--- src/rtl/wb_pkg.sv ---
// Shared types and widths for the write-back queue.
package wb_pkg;

  localparam int REG_ADDR_W = 5;
  localparam int DATA_W     = 32;

  // One pending register-file write.
  typedef struct packed {
    logic [REG_ADDR_W-1:0] addr;
    logic [DATA_W-1:0]     data;
  } wb_entry_t;

endpackage

--- src/rtl/wb_queue_if.sv ---
// Write-back queue bus: offer side, register-file write side and bypass lookup.
interface wb_queue_if
  import wb_pkg::*;
#(
  parameter int DEPTH = 4
);

  logic                        InValid;
  logic [REG_ADDR_W-1:0]       InReg;
  logic [DATA_W-1:0]           InData;
  logic                        InReady;
  logic                        DrainEn;
  logic [REG_ADDR_W-1:0]       WriteRegister;
  logic [DATA_W-1:0]           WriteData_reg;
  logic                        RegWrite;
  logic [REG_ADDR_W-1:0]       ReadRegister1;
  logic [REG_ADDR_W-1:0]       ReadRegister2;
  logic                        BypassHit1;
  logic                        BypassHit2;
  logic [DATA_W-1:0]           BypassData1;
  logic [DATA_W-1:0]           BypassData2;
  logic [$clog2(DEPTH):0]      Count;

  // Pipeline side: execute/decode/register-file control.
  modport master (
    output InValid, InReg, InData, DrainEn, ReadRegister1, ReadRegister2,
    input  InReady, WriteRegister, WriteData_reg, RegWrite,
           BypassHit1, BypassHit2, BypassData1, BypassData2, Count
  );

  // Queue side.
  modport slave (
    input  InValid, InReg, InData, DrainEn, ReadRegister1, ReadRegister2,
    output InReady, WriteRegister, WriteData_reg, RegWrite,
           BypassHit1, BypassHit2, BypassData1, BypassData2, Count
  );

endinterface

--- src/rtl/wbq_storage.sv ---
// Entry array for the write-back queue: one write port, whole array visible.
module wbq_storage
  import wb_pkg::*;
#(
  parameter int DEPTH = 4
) (
  input  logic                         clk,
  input  logic                         we_i,
  input  logic [$clog2(DEPTH)-1:0]     waddr_i,
  input  wb_entry_t                    wentry_i,
  output wb_entry_t [DEPTH-1:0]        mem_o
);

  wb_entry_t [DEPTH-1:0] mem_q;

  // Write the accepted entry at the tail slot.
  // NOTE: storage has no reset; validity comes from the pointers and Count, so clearing it only costs logic.
  always_ff @(posedge clk) begin
    if (we_i) mem_q[waddr_i] <= wentry_i;
  end

  assign mem_o = mem_q;

endmodule

--- src/rtl/wb_queue.sv ---
// Write-back queue: buffers execute results until the register-file write port is free.
// Optional bypass lookup enabled by defining WBQ_BYPASS_EN.
module wb_queue
  import wb_pkg::*;
#(
  parameter int DEPTH = 4
) (
  input  logic       clk,
  input  logic       rst_n,
  wb_queue_if.slave  bus
);

  localparam int PTR_W = $clog2(DEPTH);
  localparam int CNT_W = PTR_W + 1;

  logic [PTR_W-1:0]      head_q, head_d, tail_q, tail_d;
  logic [CNT_W-1:0]      count_q, count_d;
  logic [REG_ADDR_W-1:0] wr_reg_q, wr_reg_d;
  logic [DATA_W-1:0]     wr_data_q, wr_data_d;
  logic                  reg_write_q, reg_write_d;
  logic                  in_ready, store, pop;
  wb_entry_t [DEPTH-1:0] mem;
  wb_entry_t             head_entry;

  wbq_storage #(.DEPTH(DEPTH)) u_storage (
    .clk      (clk),
    .we_i     (store),
    .waddr_i  (tail_q),
    .wentry_i ('{addr: bus.InReg, data: bus.InData}),
    .mem_o    (mem)
  );

  assign head_entry = mem[head_q];

  // Handshake, pointer, count and output-register next state.
  // NOTE: every always_comb output gets a default first so no path can infer a latch.
  always_comb begin
    in_ready    = (count_q != CNT_W'(DEPTH));
    store       = bus.InValid && in_ready && (bus.InReg != '0);
    pop         = bus.DrainEn && (count_q != '0);
    head_d      = head_q + PTR_W'(pop);
    tail_d      = tail_q + PTR_W'(store);
    count_d     = count_q + CNT_W'(store) - CNT_W'(pop);
    reg_write_d = pop;
    wr_reg_d    = wr_reg_q;
    wr_data_d   = wr_data_q;
    if (pop) begin
      wr_reg_d  = head_entry.addr;
      wr_data_d = head_entry.data;
    end
  end

  // Queue state and output register.
  // NOTE: sequential state uses non-blocking assignments so every flop samples pre-edge values.
  always_ff @(posedge clk or negedge rst_n) begin
    if (!rst_n) begin
      head_q      <= '0;
      tail_q      <= '0;
      count_q     <= '0;
      wr_reg_q    <= '0;
      wr_data_q   <= '0;
      reg_write_q <= 1'b0;
    end else begin
      head_q      <= head_d;
      tail_q      <= tail_d;
      count_q     <= count_d;
      wr_reg_q    <= wr_reg_d;
      wr_data_q   <= wr_data_d;
      reg_write_q <= reg_write_d;
    end
  end

  assign bus.InReady       = in_ready;
  assign bus.Count         = count_q;
  assign bus.WriteRegister = wr_reg_q;
  assign bus.WriteData_reg = wr_data_q;
  assign bus.RegWrite      = reg_write_q;

`ifdef WBQ_BYPASS_EN
  // Scan oldest to newest so the newest match overrides; output register is oldest.
  function automatic void lookup(input  logic [REG_ADDR_W-1:0] rd,
                                 output logic                  hit,
                                 output logic [DATA_W-1:0]     data);
    logic [PTR_W-1:0] idx;
    hit  = 1'b0;
    data = '0;
    if (rd != '0) begin
      if (reg_write_q && (wr_reg_q == rd)) begin
        hit  = 1'b1;
        data = wr_data_q;
      end
      for (int i = 0; i < DEPTH; i++) begin
        idx = head_q + PTR_W'(i);
        if ((CNT_W'(i) < count_q) && (mem[idx].addr == rd)) begin
          hit  = 1'b1;
          data = mem[idx].data;
        end
      end
    end
  endfunction

  logic              hit1, hit2;
  logic [DATA_W-1:0] data1, data2;

  // Combinational bypass lookup for both decode read ports.
  always_comb begin
    lookup(bus.ReadRegister1, hit1, data1);
    lookup(bus.ReadRegister2, hit2, data2);
  end

  assign bus.BypassHit1  = hit1;
  assign bus.BypassHit2  = hit2;
  assign bus.BypassData1 = data1;
  assign bus.BypassData2 = data2;
`else
  logic unused_rd;
  assign unused_rd       = ^{bus.ReadRegister1, bus.ReadRegister2};
  assign bus.BypassHit1  = 1'b0;
  assign bus.BypassHit2  = 1'b0;
  assign bus.BypassData1 = '0;
  assign bus.BypassData2 = '0;
`endif

endmodule

--- src/flat_wrapper.sv ---
// flat-port wrapper written by rule: the top's interface ports become plain ports
module wb_queue_flat import wb_pkg::*;
#(
  parameter int DEPTH = 4
)
  (clk, rst_n, bus_InValid, bus_InReg, bus_InData, bus_DrainEn, bus_ReadRegister1, bus_ReadRegister2, bus_InReady, bus_WriteRegister, bus_WriteData_reg, bus_RegWrite, bus_BypassHit1, bus_BypassHit2, bus_BypassData1, bus_BypassData2, bus_Count);
  wb_queue_if #(.DEPTH(DEPTH)) bus_i ();
  input  logic clk;
  input  logic rst_n;
  input wire logic [$bits(bus_i.InValid)-1:0] bus_InValid;
  input wire logic [$bits(bus_i.InReg)-1:0] bus_InReg;
  input wire logic [$bits(bus_i.InData)-1:0] bus_InData;
  input wire logic [$bits(bus_i.DrainEn)-1:0] bus_DrainEn;
  input wire logic [$bits(bus_i.ReadRegister1)-1:0] bus_ReadRegister1;
  input wire logic [$bits(bus_i.ReadRegister2)-1:0] bus_ReadRegister2;
  output wire logic [$bits(bus_i.InReady)-1:0] bus_InReady;
  output wire logic [$bits(bus_i.WriteRegister)-1:0] bus_WriteRegister;
  output wire logic [$bits(bus_i.WriteData_reg)-1:0] bus_WriteData_reg;
  output wire logic [$bits(bus_i.RegWrite)-1:0] bus_RegWrite;
  output wire logic [$bits(bus_i.BypassHit1)-1:0] bus_BypassHit1;
  output wire logic [$bits(bus_i.BypassHit2)-1:0] bus_BypassHit2;
  output wire logic [$bits(bus_i.BypassData1)-1:0] bus_BypassData1;
  output wire logic [$bits(bus_i.BypassData2)-1:0] bus_BypassData2;
  output wire logic [$bits(bus_i.Count)-1:0] bus_Count;
  assign bus_i.InValid = bus_InValid;
  assign bus_i.InReg = bus_InReg;
  assign bus_i.InData = bus_InData;
  assign bus_i.DrainEn = bus_DrainEn;
  assign bus_i.ReadRegister1 = bus_ReadRegister1;
  assign bus_i.ReadRegister2 = bus_ReadRegister2;
  assign bus_InReady = bus_i.InReady;
  assign bus_WriteRegister = bus_i.WriteRegister;
  assign bus_WriteData_reg = bus_i.WriteData_reg;
  assign bus_RegWrite = bus_i.RegWrite;
  assign bus_BypassHit1 = bus_i.BypassHit1;
  assign bus_BypassHit2 = bus_i.BypassHit2;
  assign bus_BypassData1 = bus_i.BypassData1;
  assign bus_BypassData2 = bus_i.BypassData2;
  assign bus_Count = bus_i.Count;
  wb_queue #(.DEPTH(DEPTH)) u_core (.clk(clk), .rst_n(rst_n), .bus(bus_i));
endmodule
--- config.mk ---
export PLATFORM = asap7
export DESIGN_NAME = wb_queue_flat
export DESIGN_NICKNAME = d
export VERILOG_FILES = /design/src/rtl/wb_pkg.sv /design/src/rtl/wb_queue_if.sv /design/src/rtl/wbq_storage.sv /design/src/rtl/wb_queue.sv /design/src/flat_wrapper.sv
export SDC_FILE = /design/constraint.sdc
export NUM_CORES = 1
export LEC_CHECK = 0
export BUFFER_PORTS_ARGS = -buffer_cell BUFx2_ASAP7_75t_R
export CAP_MARGIN = 25
export CORE_ASPECT_RATIO = 1.25
export CORE_UTILIZATION = 60
export CORNER = TC
export CTS_BUF_LIST = BUFx16f_ASAP7_75t_R
export DETAILED_ROUTE_END_ITERATION = 7
export HOLD_SLACK_MARGIN = 3.0
export PLACE_DENSITY = 0.85
export SLEW_MARGIN = 40
export SYNTH_ARGS = -nofsm -noshare
export SYNTH_HDL_FRONTEND = slang
export SYNTH_SLANG_ARGS = --single-unit
--- constraint.sdc ---
# times in ps, capacitances in fF
create_clock -name clk -period 530 [get_ports clk]
set_input_delay 106 -clock clk [delete_from_list [all_inputs] [get_ports clk]]
set_output_delay 106 -clock clk [all_outputs]
set_load 2 [all_outputs]
# Word level (Yosys, flattened, before mapping)
# Index checks and enable logic that the tools add are counted.
[word_totals] reg_bits=193 output_inout_bits=108 elab_cells=33
[classes] addsub=4 magnitude_cmp=3 eq_ne=1 mux=5 reduce_logical=6
[ops] operator="bitwise mux 148 bit" count=1
[ops] operator="binary-select mux 37 bit (select 2 bit)" count=1
[ops] operator="demux 37 bit (select 2 bit)" count=1
[ops] operator="two-way mux 37 bit" count=2
[ops] operator="< comparator 2 x 3 -> 1 bit (second input constant)" count=2
[ops] operator="nonzero test 5 bit" count=1
[ops] operator="adder 2 x 1 -> 2 bit" count=2
[ops] operator="logical AND 1 bit" count=4
[ops] operator="adder 3 x 1 -> 3 bit" count=1
[ops] operator="!= test 3 bit (second input constant)" count=1
[ops] operator="nonzero test 3 bit" count=1
[ops] operator="subtractor 3 x 1 -> 3 bit" count=1
[ops] operator=">= comparator 2 x 1 -> 1 bit (second input constant)" count=1

# Longest topological paths before layout
# Gate-level depths: netlist (run 1).
[depth] word_depth=5 mapped_depth=7 depth_no_buf=5

# Cells and area by module
# A second synthesis (run 1) with hierarchy kept.
[hier_totals] cells_unflattened=1160 area_unflattened_um2=140.260
[by_module_without_submodules] module="wbq_storage" n_inst=1 cells_each=651 area_each_um2=83.004 seq_area_each_um2=43.157
[by_module_without_submodules] module="wb_queue" n_inst=1 cells_each=509 area_each_um2=57.256 seq_area_each_um2=17.059

# Worst setup path after synthesis (run 1)
# OpenSTA, ideal clock, no wires.
[synth_timing] path_kind="in2reg" start="input port bus_InReg[0]" end="register u_core.u_storage.mem_q, in the netlist u_core.u_storage.mem_o[4]" arrival_ps=313.7 path_slack_ps=198.8 path_stages=7 path_buffers=3 cell_sequence="OR5x1 > OA211x2 > BUFx3 > BUFx6f > BUFx3 > NAND2x1 > OA21x2"
[synth_via] elab_chain_cells=2
[synth_rtl] element="start: declaration" line_no="flat_wrapper.sv:11" rtl="input wire logic [$bits(bus_i.InReg)-1:0] bus_InReg;"
[synth_rtl] element="nonzero test 5 bit" line_no="wb_queue.sv:39" rtl="store = bus.InValid && in_ready && (bus.InReg != '0);"
[synth_rtl] element="logical AND 1 bit" line_no="wb_queue.sv:39"
[synth_rtl] element="end signal: indexed assignment" line_no="wbq_storage.sv:19" rtl="if (we_i) mem_q[waddr_i] <= wentry_i;"
[synth_rtl] element="end: declaration" line_no="wbq_storage.sv:14" rtl="wb_entry_t [DEPTH-1:0] mem_q;"
# No other way between the ends.
# A chain may end at the register's enable or synchronous reset.

# Worst setup path after layout (run 1)
[layout_timing] start="input port bus_InReg[0]" end="register u_core.u_storage.mem_q, in the netlist u_core.u_storage.mem_o[138]"
# Same word-level chain as after synthesis.

==> run_results.csv, run 1 <==
group,metric,value,unit
cts,cts_max_level,4,
timing,tns,0,ps
synthesis,synth.most_common_cell,"AO21x1_ASAP7_75t_R",
routing,route.detailed.wl_per_inst,2.006,um
synthesis,postSynthCellCount,1013,
synthesis,synthesis.yosys.warnings,1,
worst_setup_path,critical_path.top_delay_family,"buffers and inverters",
outcome,status,"finished clean",
synthesis,ys_seq_elements,193,
floorplan,dieHeight,18.66,um
synthesis,synth.cell_area,133.3,um2
timing,fin_worst_skew,7.926,ps
cts,holdBufCountCts,0,
placement,place.port_buffers,82,
worst_setup_path,reg2regPathDepth,4,
timing,max_freq,2806,MHz
cts,clk-insertion-delay-late,62,ps
worst_setup_path,critical_path.n_buffers_inverters,3,
global_routing,grt-ovfl-total,0,
floorplan,num_io_pins,159,
timing,grt_setup_unrepaired,"false",
floorplan,die-area,286.1,um2
worst_setup_path,reg2reg_slack,197,ps
placement,pre_cts_ws,117.6,ps
timing,final.min_clock_period,356.4,ps
run,maxCapViolations,0,
routing,drt-vias-per-instance,7.106,
routing,drt_first_pass_iters,4,
floorplan,fp.coreArea,218.8,um2
floorplan,initial_core_util,0.6092,
cts,tritoncts,"done",
cts,numCtsBuffers,17,
synthesis,synth-async-reset-ratio,0.2332,
hold_path,min-delay-path-class,"input pin to async pin",
worst_setup_path,timing.critical_path.slowest_cell_delay,73,ps
timing,hold_violations,0,
synthesis,synth.avg_cell_area,0.1316,um2
synthesis,cell_type_with_the_highest_aggregate_area_in_the_netlist,"DFFHQNx1_ASAP7_75t_R",
timing,relSlewSlack,0.4874,
routing,finalWirelength,2.474,mm
synthesis,most_frequently_used_flop_master_after_synthesis,"DFFHQNx1_ASAP7_75t_R",
routing,remaining_drc_errors,0,
finish,largest_register_ff_count,148,
synthesis,synth_area_leaders,"DFFHQNx1_ASAP7_75t_R, AOI21x1_ASAP7_75t_R, DFFASRHQNx1_ASAP7_75t_R",
cts,clock_tree.buffer_depth,2,
placement,place.detailed.hpwl,1.485,mm
pwr,vdd.ir_drop.worst,5.631,mV
pwr,p_per_cell_area,17060,mW/mm2
floorplan,rows,61,
timing,min_period_over_period,0.6724,
placement,gp_congestion,0.5316,
worst_setup_path,required,571,ps
synthesis,post-synth-top-area-fraction,0.3238,
finish,finalNetCount,1149,
routing,detailedRoute.firstIterationViolations,221,
pwr,cellLeakagePower,107.0,nW
worst_setup_path,crit_chain,"BUFx2, OR5x1, OA211x2, BUFx6f, BUFx3, AOI21x1, AO21x1",
routing,antenna_left,0,
finish,drive_gt1_frac,0.2403,
floorplan,die_x,15.33,um
pwr,post-layout-total-power,2.501,mW
timing,postLayoutSetupSlackWorst,173.6,ps
worst_setup_path,timing_worst_setup_path_type,"input pin to flip-flop",
timing,timing.final.max_slew_violations,0,
timing,tightest_slew,164.0,ps
worst_setup_path,crit_path_end_kind,"flip-flop",
global_routing,global_route.usage.total,0.1069,
cts,cts_sinks,193,
worst_setup_path,critical_path_peak_fanout,25,
global_routing,first_global_vias,8105,
finish,syn2layout_area_growth,9.999,%
synthesis,yosysSeqAreaShare,0.4518,
worst_setup_path,timing.critical_path.slowest_stage_cell,"OA211x2_ASAP7_75t_R",
timing,report.final.setup_viol,0,
cts,postCtsSetupBuffers,0,
worst_setup_path,r2r-end,"u_core.u_storage.mem_o[101]",
worst_setup_path,worstPathArrival,397,ps
finish,antenna_cells_inserted,0,
global_routing,grt_max_degree,85,
cts,cts_root_buf,"BUFx16f_ASAP7_75t_R",
cts,clkSlewWorstSetupHoldPaths,16,ps
worst_setup_path,worst_r2r_startpoint,"u_core.bus.Count[0]",
cts,ctsResizeCount,0,
worst_setup_path,cp-start-kind,"input pin",
global_routing,first_pass_grt_wire_length,3.892,mm
synthesis,synth.cells.most_frequent,"AO21x1_ASAP7_75t_R, AOI21x1_ASAP7_75t_R, DFFHQNx1_ASAP7_75t_R",
routing,vias,8762,
synthesis,yosys.cell_types.count,24,
report_power, final:
part           total [mW]  switching [mW]  internal (mW)  leakage [nW]
combinational        1.07           0.543          0.529          53.6
clock               0.441           0.184          0.257          11.1
sequential          0.988           0.157          0.831          42.3
total                2.50           0.884           1.62           107
how the worst max path moves through the flow:
| stage | startpoint | slack, ps | end | cells past startpoint |
|---|---|---|---|---|
| CTS | bus_InReg[0] | 180 | u_core.u_storage.mem_o[138] | 7 |
| global placement | bus_InReg[0] | 119 | u_core.u_storage.mem_o[84] | 7 |
| floorplan | bus_InReg[0] | 199 | u_core.u_storage.mem_o[4] | 7 |
| detailed placement | bus_InReg[0] | 118 | u_core.u_storage.mem_o[13] | 7 |
| global route | bus_InReg[0] | 172 | u_core.u_storage.mem_o[138] | 7 |
| finish | bus_InReg[0] | 174 | u_core.u_storage.mem_o[138] | 7 |
cells by family after synthesis:
family          count (synthesis)  synth area share
simple gates                  132           0.08828
compound gates                415            0.3260
other cells                     2         0.0006564
buf+inv                       266            0.1272
flops                         193            0.4518
xor+xnor                        5          0.006017
cells in the final DEF (no fill, tap or decap), drive strengths merged, types with 2 or more instances in the layout:
| cell type | netlist | routed |
|---|---|---|
| AND2 | 11 | 11 |
| AO21 | 150 | 150 |
| AOI21 | 148 | 148 |
| BUF | 145 | 121 |
| CKINVDC | 0 | 4 |
| DFFASRHQN | 45 | 45 |
| DFFHQN | 148 | 148 |
| INV | 121 | 130 |
| NAND2 | 77 | 77 |
| NOR2 | 2 | 2 |
| OA21 | 40 | 40 |
| OA211 | 75 | 75 |
| OR3 | 39 | 39 |
| TIEHI | 1 | 45 |
| TIELO | 1 | 66 |
| XNOR2 | 5 | 5 |
layout make-up:
class,count,area [um2]
fill,1093,72.19
sequential,193,60.22
multi-input combinational,552,56.02
tap,122,3.558
clock buffer,19,6.094
inverter,121,5.322
clock inverter,13,1.983
timing repair buffer,102,8.558
tie,111,4.855
through the flow:
step / hold WS (ps) / area, um2 / instances / utilization
final: 64.97 / 146.6 / 1233 / 0.6701
after global routing: 65.15 / 146.6 / 1233 / 0.6701
after CTS: 66.22 / 146.0 / 1231 / 0.6674
after detailed placement: 67.60 / 137.9 / 1199 / 0.6305
after global placement: 67.12 / 137.9 / 1199 / 0.6303
after floorplan: 64.96 / 138.0 / 1122 / -
layer usage:
layer | part of all wire | track usage | wire length, um
M5 | 0.040 | 0.03590 | 98
M2 | 0.32 | 0.2236 | 790
M4 | 0.12 | 0.03624 | 302
M7 | 0 | 0 | 0
M3 | 0.52 | 0.2268 | 1282
M6 | 0 | 0 | 0
No activity file was read; power rests on OpenSTA's default activity.
==> inputs of run 2 (changes only) <==
- CORE_UTILIZATION: 60 -> 58
- PLACE_DENSITY: 0.85 -> 0.82
- clock period: 530 -> 329 ps (I/O delays scaled with it)
==> run 2 against run 1 <==
Against the previous run: via count up 0.88%; cell count increased by 1.6%; die area is 3.0% higher; combinational power rose by 62%; sequential cell count did not move; worst setup slack lost 140 ps; non-clock buffer count up 18; hold slack worse by 42 ps; clock-buffer cell count increased by 1; cell area increased by 1.2%; critical path depth shrank 2; routed wire length fell by 1.9%; critical path type is now flip-flop to flip-flop.
==> run_results.csv, run 2 (synthesized netlist as in run 1, its figures left out) <==
group,metric,value,unit
routing,vias,8839,
pwr,vdd.ir_drop.worst,9.658,mV
timing,final.min_clock_period,291.9,ps
placement,place.port_buffers,82,
routing,finalWirelength,2.426,mm
placement,pre_cts_ws,9.955,ps
floorplan,dieHeight,18.95,um
pwr,sequentialPowerShare,0.390,
finish,finalNetCount,1167,
placement,placedCellCount,1221,
floorplan,die_x,15.56,um
cts,numCtsBuffers,17,
cts,cts_root_buf,"BUFx16f_ASAP7_75t_R",
timing,grt_setup_unrepaired,"false",
placement,place.detailed.hpwl,1.555,mm
pwr,p_per_cell_area,27440,mW/mm2
routing,detailedRoute.firstIterationViolations,208,
worst_setup_path,r2r-end,"u_core.u_storage.mem_o[138]",
cts,cts_max_level,4,
timing,max_freq,3426,MHz
finish,postLayoutCoreUtil,0.6565,
timing,fin_worst_skew,6.703,ps
timing,report.final.setup_viol,0,
outcome,status,"finished clean",
routing,remaining_drc_errors,0,
routing,drt-vias-per-instance,7.054,
finish,finished_layout_cells,1253,
pwr,post-layout-total-power,4.072,mW
floorplan,die-area,294.8,um2
finish,syn2layout_area_growth,11.32,%
worst_setup_path,critPathCapture,"u_core.u_storage.mem_o[138]",
cts,ctsResizeCount,0,
worst_setup_path,worst_r2r_startpoint,"u_core.bus.Count[0]",
worst_setup_path,timing_worst_setup_path_type,"flip-flop to flip-flop",
pwr,power_frac_clock,0.184,
global_routing,first_global_vias,7949,
timing,postLayoutSetupSlackWorst,37.11,ps
worst_setup_path,crit_path_end_kind,"flip-flop",
cts,clk-insertion-delay-late,62,ps
worst_setup_path,timing.critical_path.slowest_stage_cell,"DFFASRHQNx1_ASAP7_75t_R",
timing,tightest_slew,158.1,ps
placement,placed_area,140.2,um2
worst_setup_path,worstPathArrival,337,ps
worst_setup_path,reg2regPathDepth,5,
worst_setup_path,crit_chain,"NAND2x1, OA211x2, BUFx6f, AND2x4, AO21x1",
run,maxCapViolations,0,
finish,commonest_cells_after_routing_fill_and_taps_aside,"AO21x1_ASAP7_75t_R, AOI21x1_ASAP7_75t_R, DFFHQNx1_ASAP7_75t_R, INVx1_ASAP7_75t_R, BUFx2_ASAP7_75t_R",
hold_path,min-delay-path-class,"input pin to async pin",
worst_setup_path,critical_path_peak_fanout,37,
placement,gp_congestion,0.5476,
finish,antenna_cells_inserted,0,
pwr,cellInternalPower,2.641,mW
floorplan,initial_core_util,0.5897,
timing,finalHoldWorstSlack,23.10,ps
cts,tritoncts,"done",
timing,tns,0,ps
pwr,switching_share,0.3514,
finish,drive_gt1_frac,0.2524,
global_routing,global_route.usage.total,0.09990,
worst_setup_path,cp-start-kind,"flip-flop",
finish,layout.cells.most_common,"AO21x1_ASAP7_75t_R",
pwr,combPwrFrac,0.426,
floorplan,num_io_pins,159,
cts,clkSlewWorstSetupHoldPaths,14,ps
timing,min_period_over_period,0.8872,
floorplan,fp.coreArea,226.0,um2
timing,relSlewSlack,0.5059,
worst_setup_path,required,374,ps
cts,holdBufCountCts,0,
pwr,cellLeakagePower,110.1,nW
global_routing,grt_max_degree,82,
finish,design_area_final,148.4,um2
cts,clock_tree.buffer_depth,2,
worst_setup_path,timing.critical_path.from,"u_core.bus.Count[0]",
finish,largest_register_ff_count,148,
timing,timing.final.max_slew_violations,0,
floorplan,rows,62,
cts,postCtsSetupBuffers,0,
routing,route.detailed.wl_per_inst,1.936,um
cts,cts_sinks,193,
global_routing,first_pass_grt_wire_length,3.813,mm
pwr,netsw,1.431,mW
routing,antenna_left,0,
global_routing,grt-ovfl-total,0,
timing,hold_violations,0,
worst_setup_path,timing.critical_path.slowest_cell_delay,76,ps
routing,drt_first_pass_iters,4,
worst_setup_path,reg2reg_slack,37,ps
-- run 2: changes by cell type in the layout (fill, tap and decap cells not counted), sizes merged --
cell,change
BUF,+19
CKINVDC,-2
INV,+1
-- run 2: metal layers --
metal	part of all wire	wire [um]	GRT usage
M2	0.34	815	0.2114
M3	0.52	1253	0.2135
M4	0.11	274	0.02986
M5	0.034	83	0.03141
M6	0	0	0
M7	0	0	0
-- run 2: worst min path at each step --
stage                                            from  cells past startpoint                          end  slack [ps]
after floorplan                                 rst_n                      0          u_core.bus.Count[0]          45
after global placement    u_core.u_storage.mem_o[100]                      2  u_core.u_storage.mem_o[100]          67
after detailed placement  u_core.u_storage.mem_o[144]                      2  u_core.u_storage.mem_o[144]          68
after CTS                                       rst_n                      1          u_core.bus.Count[1]          23
after global routing                            rst_n                      1  u_core.bus.WriteData_reg[0]          27
final                                           rst_n                      1  u_core.bus.WriteData_reg[0]          23
-- run 2: critical path, delay by kind of cell, from the launching register on --
family	cells	cell delay, ps
AO/OA/AOI/OAI	2	80
buffers and inverters	1	31
flip-flops	1	76
AND/OR/NAND/NOR	2	81
-- run 2: area by class of cell --
cell class                 instances  area (um2)
tap                              124       3.616
inverter                         121       5.307
timing repair buffer             120       10.19
clock inverter                    12       1.750
sequential                       193       60.22
clock buffer                      20       6.415
tie                              111       4.855
fill                            1169       77.62
multi-input combinational        552       56.02
-- run 2: power by group through the flow --
stage | clock, mW | sequential (mW) | combinational (mW)
2_1_floorplan | 0 | 1.59 | 1.54
3_3_place_gp | 0 | 1.61 | 1.71
3_5_place_dp | 0 | 1.61 | 1.73
4_1_cts | 0.750 | 1.59 | 1.74
5_1_grt | 0.769 | 1.61 | 1.82
6_report | 0.749 | 1.59 | 1.73
==> inputs of run 3 (changes only) <==
==> constraint.sdc (replaced) <==
# times in ps, capacitances in fF
create_clock -name clk -period 329 [get_ports clk]
set_input_delay 32.9 -clock clk [delete_from_list [all_inputs] [get_ports clk]]
set_output_delay 32.9 -clock clk [all_outputs]
set_load 2 [all_outputs]
==> run 3 against run 2 <==
Against the previous run: utilization increased by 0.52 points; routed wire length increased by 1.1%; clock skew decreased by 0.98 ps; sequential share of layout area decreased by 0.32 points; sequential cell count unchanged; worst setup slack got worse by 13 ps; combinational power about the same; via count increased by 0.83%; register-to-register slack got worse by 13 ps; power decreased by 0.59%; cell area increased by 0.80%; critical path type unchanged; critical endpoint is now u_core.u_storage.mem_o[98].
==> run_results.csv, run 3 (synthesized netlist as in run 1, its figures left out) <==
group,metric,value,unit
timing,tns,0,ps
worst_setup_path,critical_path.top_delay_family,"compound AO/OA/AOI/OAI gates",
floorplan,die_x,15.56,um
global_routing,grt-ovfl-total,0,
cts,clkSlewWorstSetupHoldPaths,13,ps
timing,relSlewSlack,0.4802,
floorplan,num_io_pins,159,
timing,grt_setup_unrepaired,"false",
routing,vias,8912,
routing,finalWirelength,2.452,mm
timing,fin_worst_skew,5.722,ps
timing,final.min_clock_period,305.2,ps
worst_setup_path,required,381,ps
hold_path,min-delay-path-class,"input pin to async pin",
finish,multiInputGateArea,56.02,um2
finish,drive_gt1_frac,0.2660,
pwr,p_per_cell_area,27070,mW/mm2
cts,cts_sinks,193,
timing,hold_violations,0,
worst_setup_path,timing_worst_setup_path_type,"flip-flop to flip-flop",
floorplan,die-area,294.8,um2
routing,m4_length,273,um
routing,antenna_left,0,
cts,cts_max_level,4,
routing,dr_wl_m3,1.267,mm
routing,route.detailed.wl_per_inst,1.919,um
routing,drt_first_pass_iters,3,
timing,timing.final.max_slew_violations,0,
placement,place.port_buffers,82,
worst_setup_path,cp-start-kind,"flip-flop",
worst_setup_path,worst_r2r_startpoint,"u_core.bus.Count[1]",
worst_setup_path,critical_path_peak_fanout,65,
global_routing,global_route.usage.total,0.1026,
finish,commonest_cells_after_routing_fill_and_taps_aside,"AO21x1_ASAP7_75t_R, AOI21x1_ASAP7_75t_R, DFFHQNx1_ASAP7_75t_R, INVx1_ASAP7_75t_R, BUFx2_ASAP7_75t_R",
floorplan,rows,62,
worst_setup_path,timing.critical_path.slowest_stage_cell,"DFFASRHQNx1_ASAP7_75t_R",
pwr,cellLeakagePower,110.9,nW
timing,tightest_slew,166.3,ps
timing,min_period_over_period,0.9276,
finish,nFillCells,1170,
routing,remaining_drc_errors,0,
cts,tritoncts,"done",
routing,routed_length_on_m2,832,um
floorplan,fp.coreArea,226.0,um2
timing,report.final.setup_viol,0,
outcome,status,"finished clean",
worst_setup_path,reg2regPathDepth,5,
worst_setup_path,critical_path.n_buffers_inverters,1,
floorplan,initial_core_util,0.5897,
finish,layout.cells.most_common,"AO21x1_ASAP7_75t_R",
worst_setup_path,worstPathArrival,357,ps
placement,gp_congestion,0.5334,
finish,area.sequential,60.22,um2
worst_setup_path,reg2reg_slack,24,ps
cts,clk-insertion-delay-late,61,ps
routing,drt-vias-per-instance,6.973,
global_routing,first_global_vias,8279,
finish,largest_register_ff_count,148,
global_routing,grt_max_degree,77,
finish,antenna_cells_inserted,0,
cts,clock_tree.buffer_depth,2,
routing,detailedRoute.firstIterationViolations,216,
placement,placedCellCount,1208,
pwr,vdd.ir_drop.worst,8.654,mV
worst_setup_path,crit_chain,"NAND2x1, OA211x2, BUFx24, AOI21x1, AO21x1",
cts,numCtsBuffers,17,
cts,cts_root_buf,"BUFx16f_ASAP7_75t_R",
global_routing,first_pass_grt_wire_length,3.956,mm
timing,max_freq,3277,MHz
placement,place.detailed.hpwl,1.534,mm
worst_setup_path,r2r-end,"u_core.u_storage.mem_o[98]",
worst_setup_path,timing.critical_path.slowest_cell_delay,74,ps
worst_setup_path,crit_path_end_kind,"flip-flop",
run,maxCapViolations,0,
pwr,post-layout-total-power,4.048,mW
finish,finalNetCount,1192,
finish,finished_layout_cells,1278,
finish,syn2layout_area_growth,12.21,%
floorplan,dieHeight,18.95,um
-- run 3: final cells by class --
type / count / share of cell area
tap: 124 / 0.02418
tie: 111 / 0.03247
clock buffer: 20 / 0.04290
multi-input combinational: 552 / 0.3746
inverter: 121 / 0.03549
sequential: 193 / 0.4027
timing repair buffer: 145 / 0.08014
clock inverter: 12 / 0.007605
-- run 3: through the flow --
step	cell area (um2)	util	hold slack, ps	worst slack (ps)
6_report	149.5	0.6617	5.984	23.82
5_1_grt	149.5	0.6617	5.378	32.21
4_1_cts	149.5	0.6617	7.143	41.92
3_5_place_dp	139.2	0.6161	57.77	19.01
3_3_place_gp	139.2	0.6161	57.08	21.37
2_1_floorplan	138.0	-	11.74	70.16
-- run 3: how the worst max path moves through the flow --
stage | start | to | slack (ps) | cells after the start
floorplan | u_core.bus.Count[0] | u_core.u_storage.mem_o[4] | 70 | 7
global placement | bus_InReg[0] | u_core.u_storage.mem_o[8] | 21 | 6
detailed placement | bus_InReg[0] | u_core.u_storage.mem_o[8] | 19 | 6
CTS | u_core.bus.Count[1] | u_core.u_storage.mem_o[4] | 42 | 5
global route | u_core.bus.Count[1] | u_core.u_storage.mem_o[130] | 32 | 5
finish | u_core.bus.Count[1] | u_core.u_storage.mem_o[98] | 24 | 5
-- run 3: what timing repair did --
item,4_1_cts,5_1_grt
setup buffers,0,0
endpoints found under the setup margin,0,0
endpoints found under the hold margin,192,0
hold buffers,38,0
gates resized for setup,0,0
-- run 3: metal layers --
| metal | vias to the layer above | global-route usage | share of wire |
|---|---|---|---|
| M4 | 91 | 0.02641 | 0.11 |
| M2 | 4809 | 0.2243 | 0.34 |
| M6 | 0 | 0 | 0 |
| M3 | 549 | 0.2183 | 0.52 |
| M1 | 3463 | - | - |
| M7 | - | 0 | 0 |
| M5 | 0 | 0.02991 | 0.031 |
-- run 3: report_power, final --
group	leakage (nW)	switching (mW)	internal, mW
Sequential	42.3	0.250	1.34
Combinational	57.3	0.874	0.867
Clock	11.2	0.288	0.430
-- run 3: worst reg2reg max path, delay by kind of cell (launching register included) --
kind	cells	stage delay, ps
flip-flops	1	74
AND/OR/NAND/NOR	1	30
buffers and inverters	1	45
AO/OA/AOI/OAI	3	147
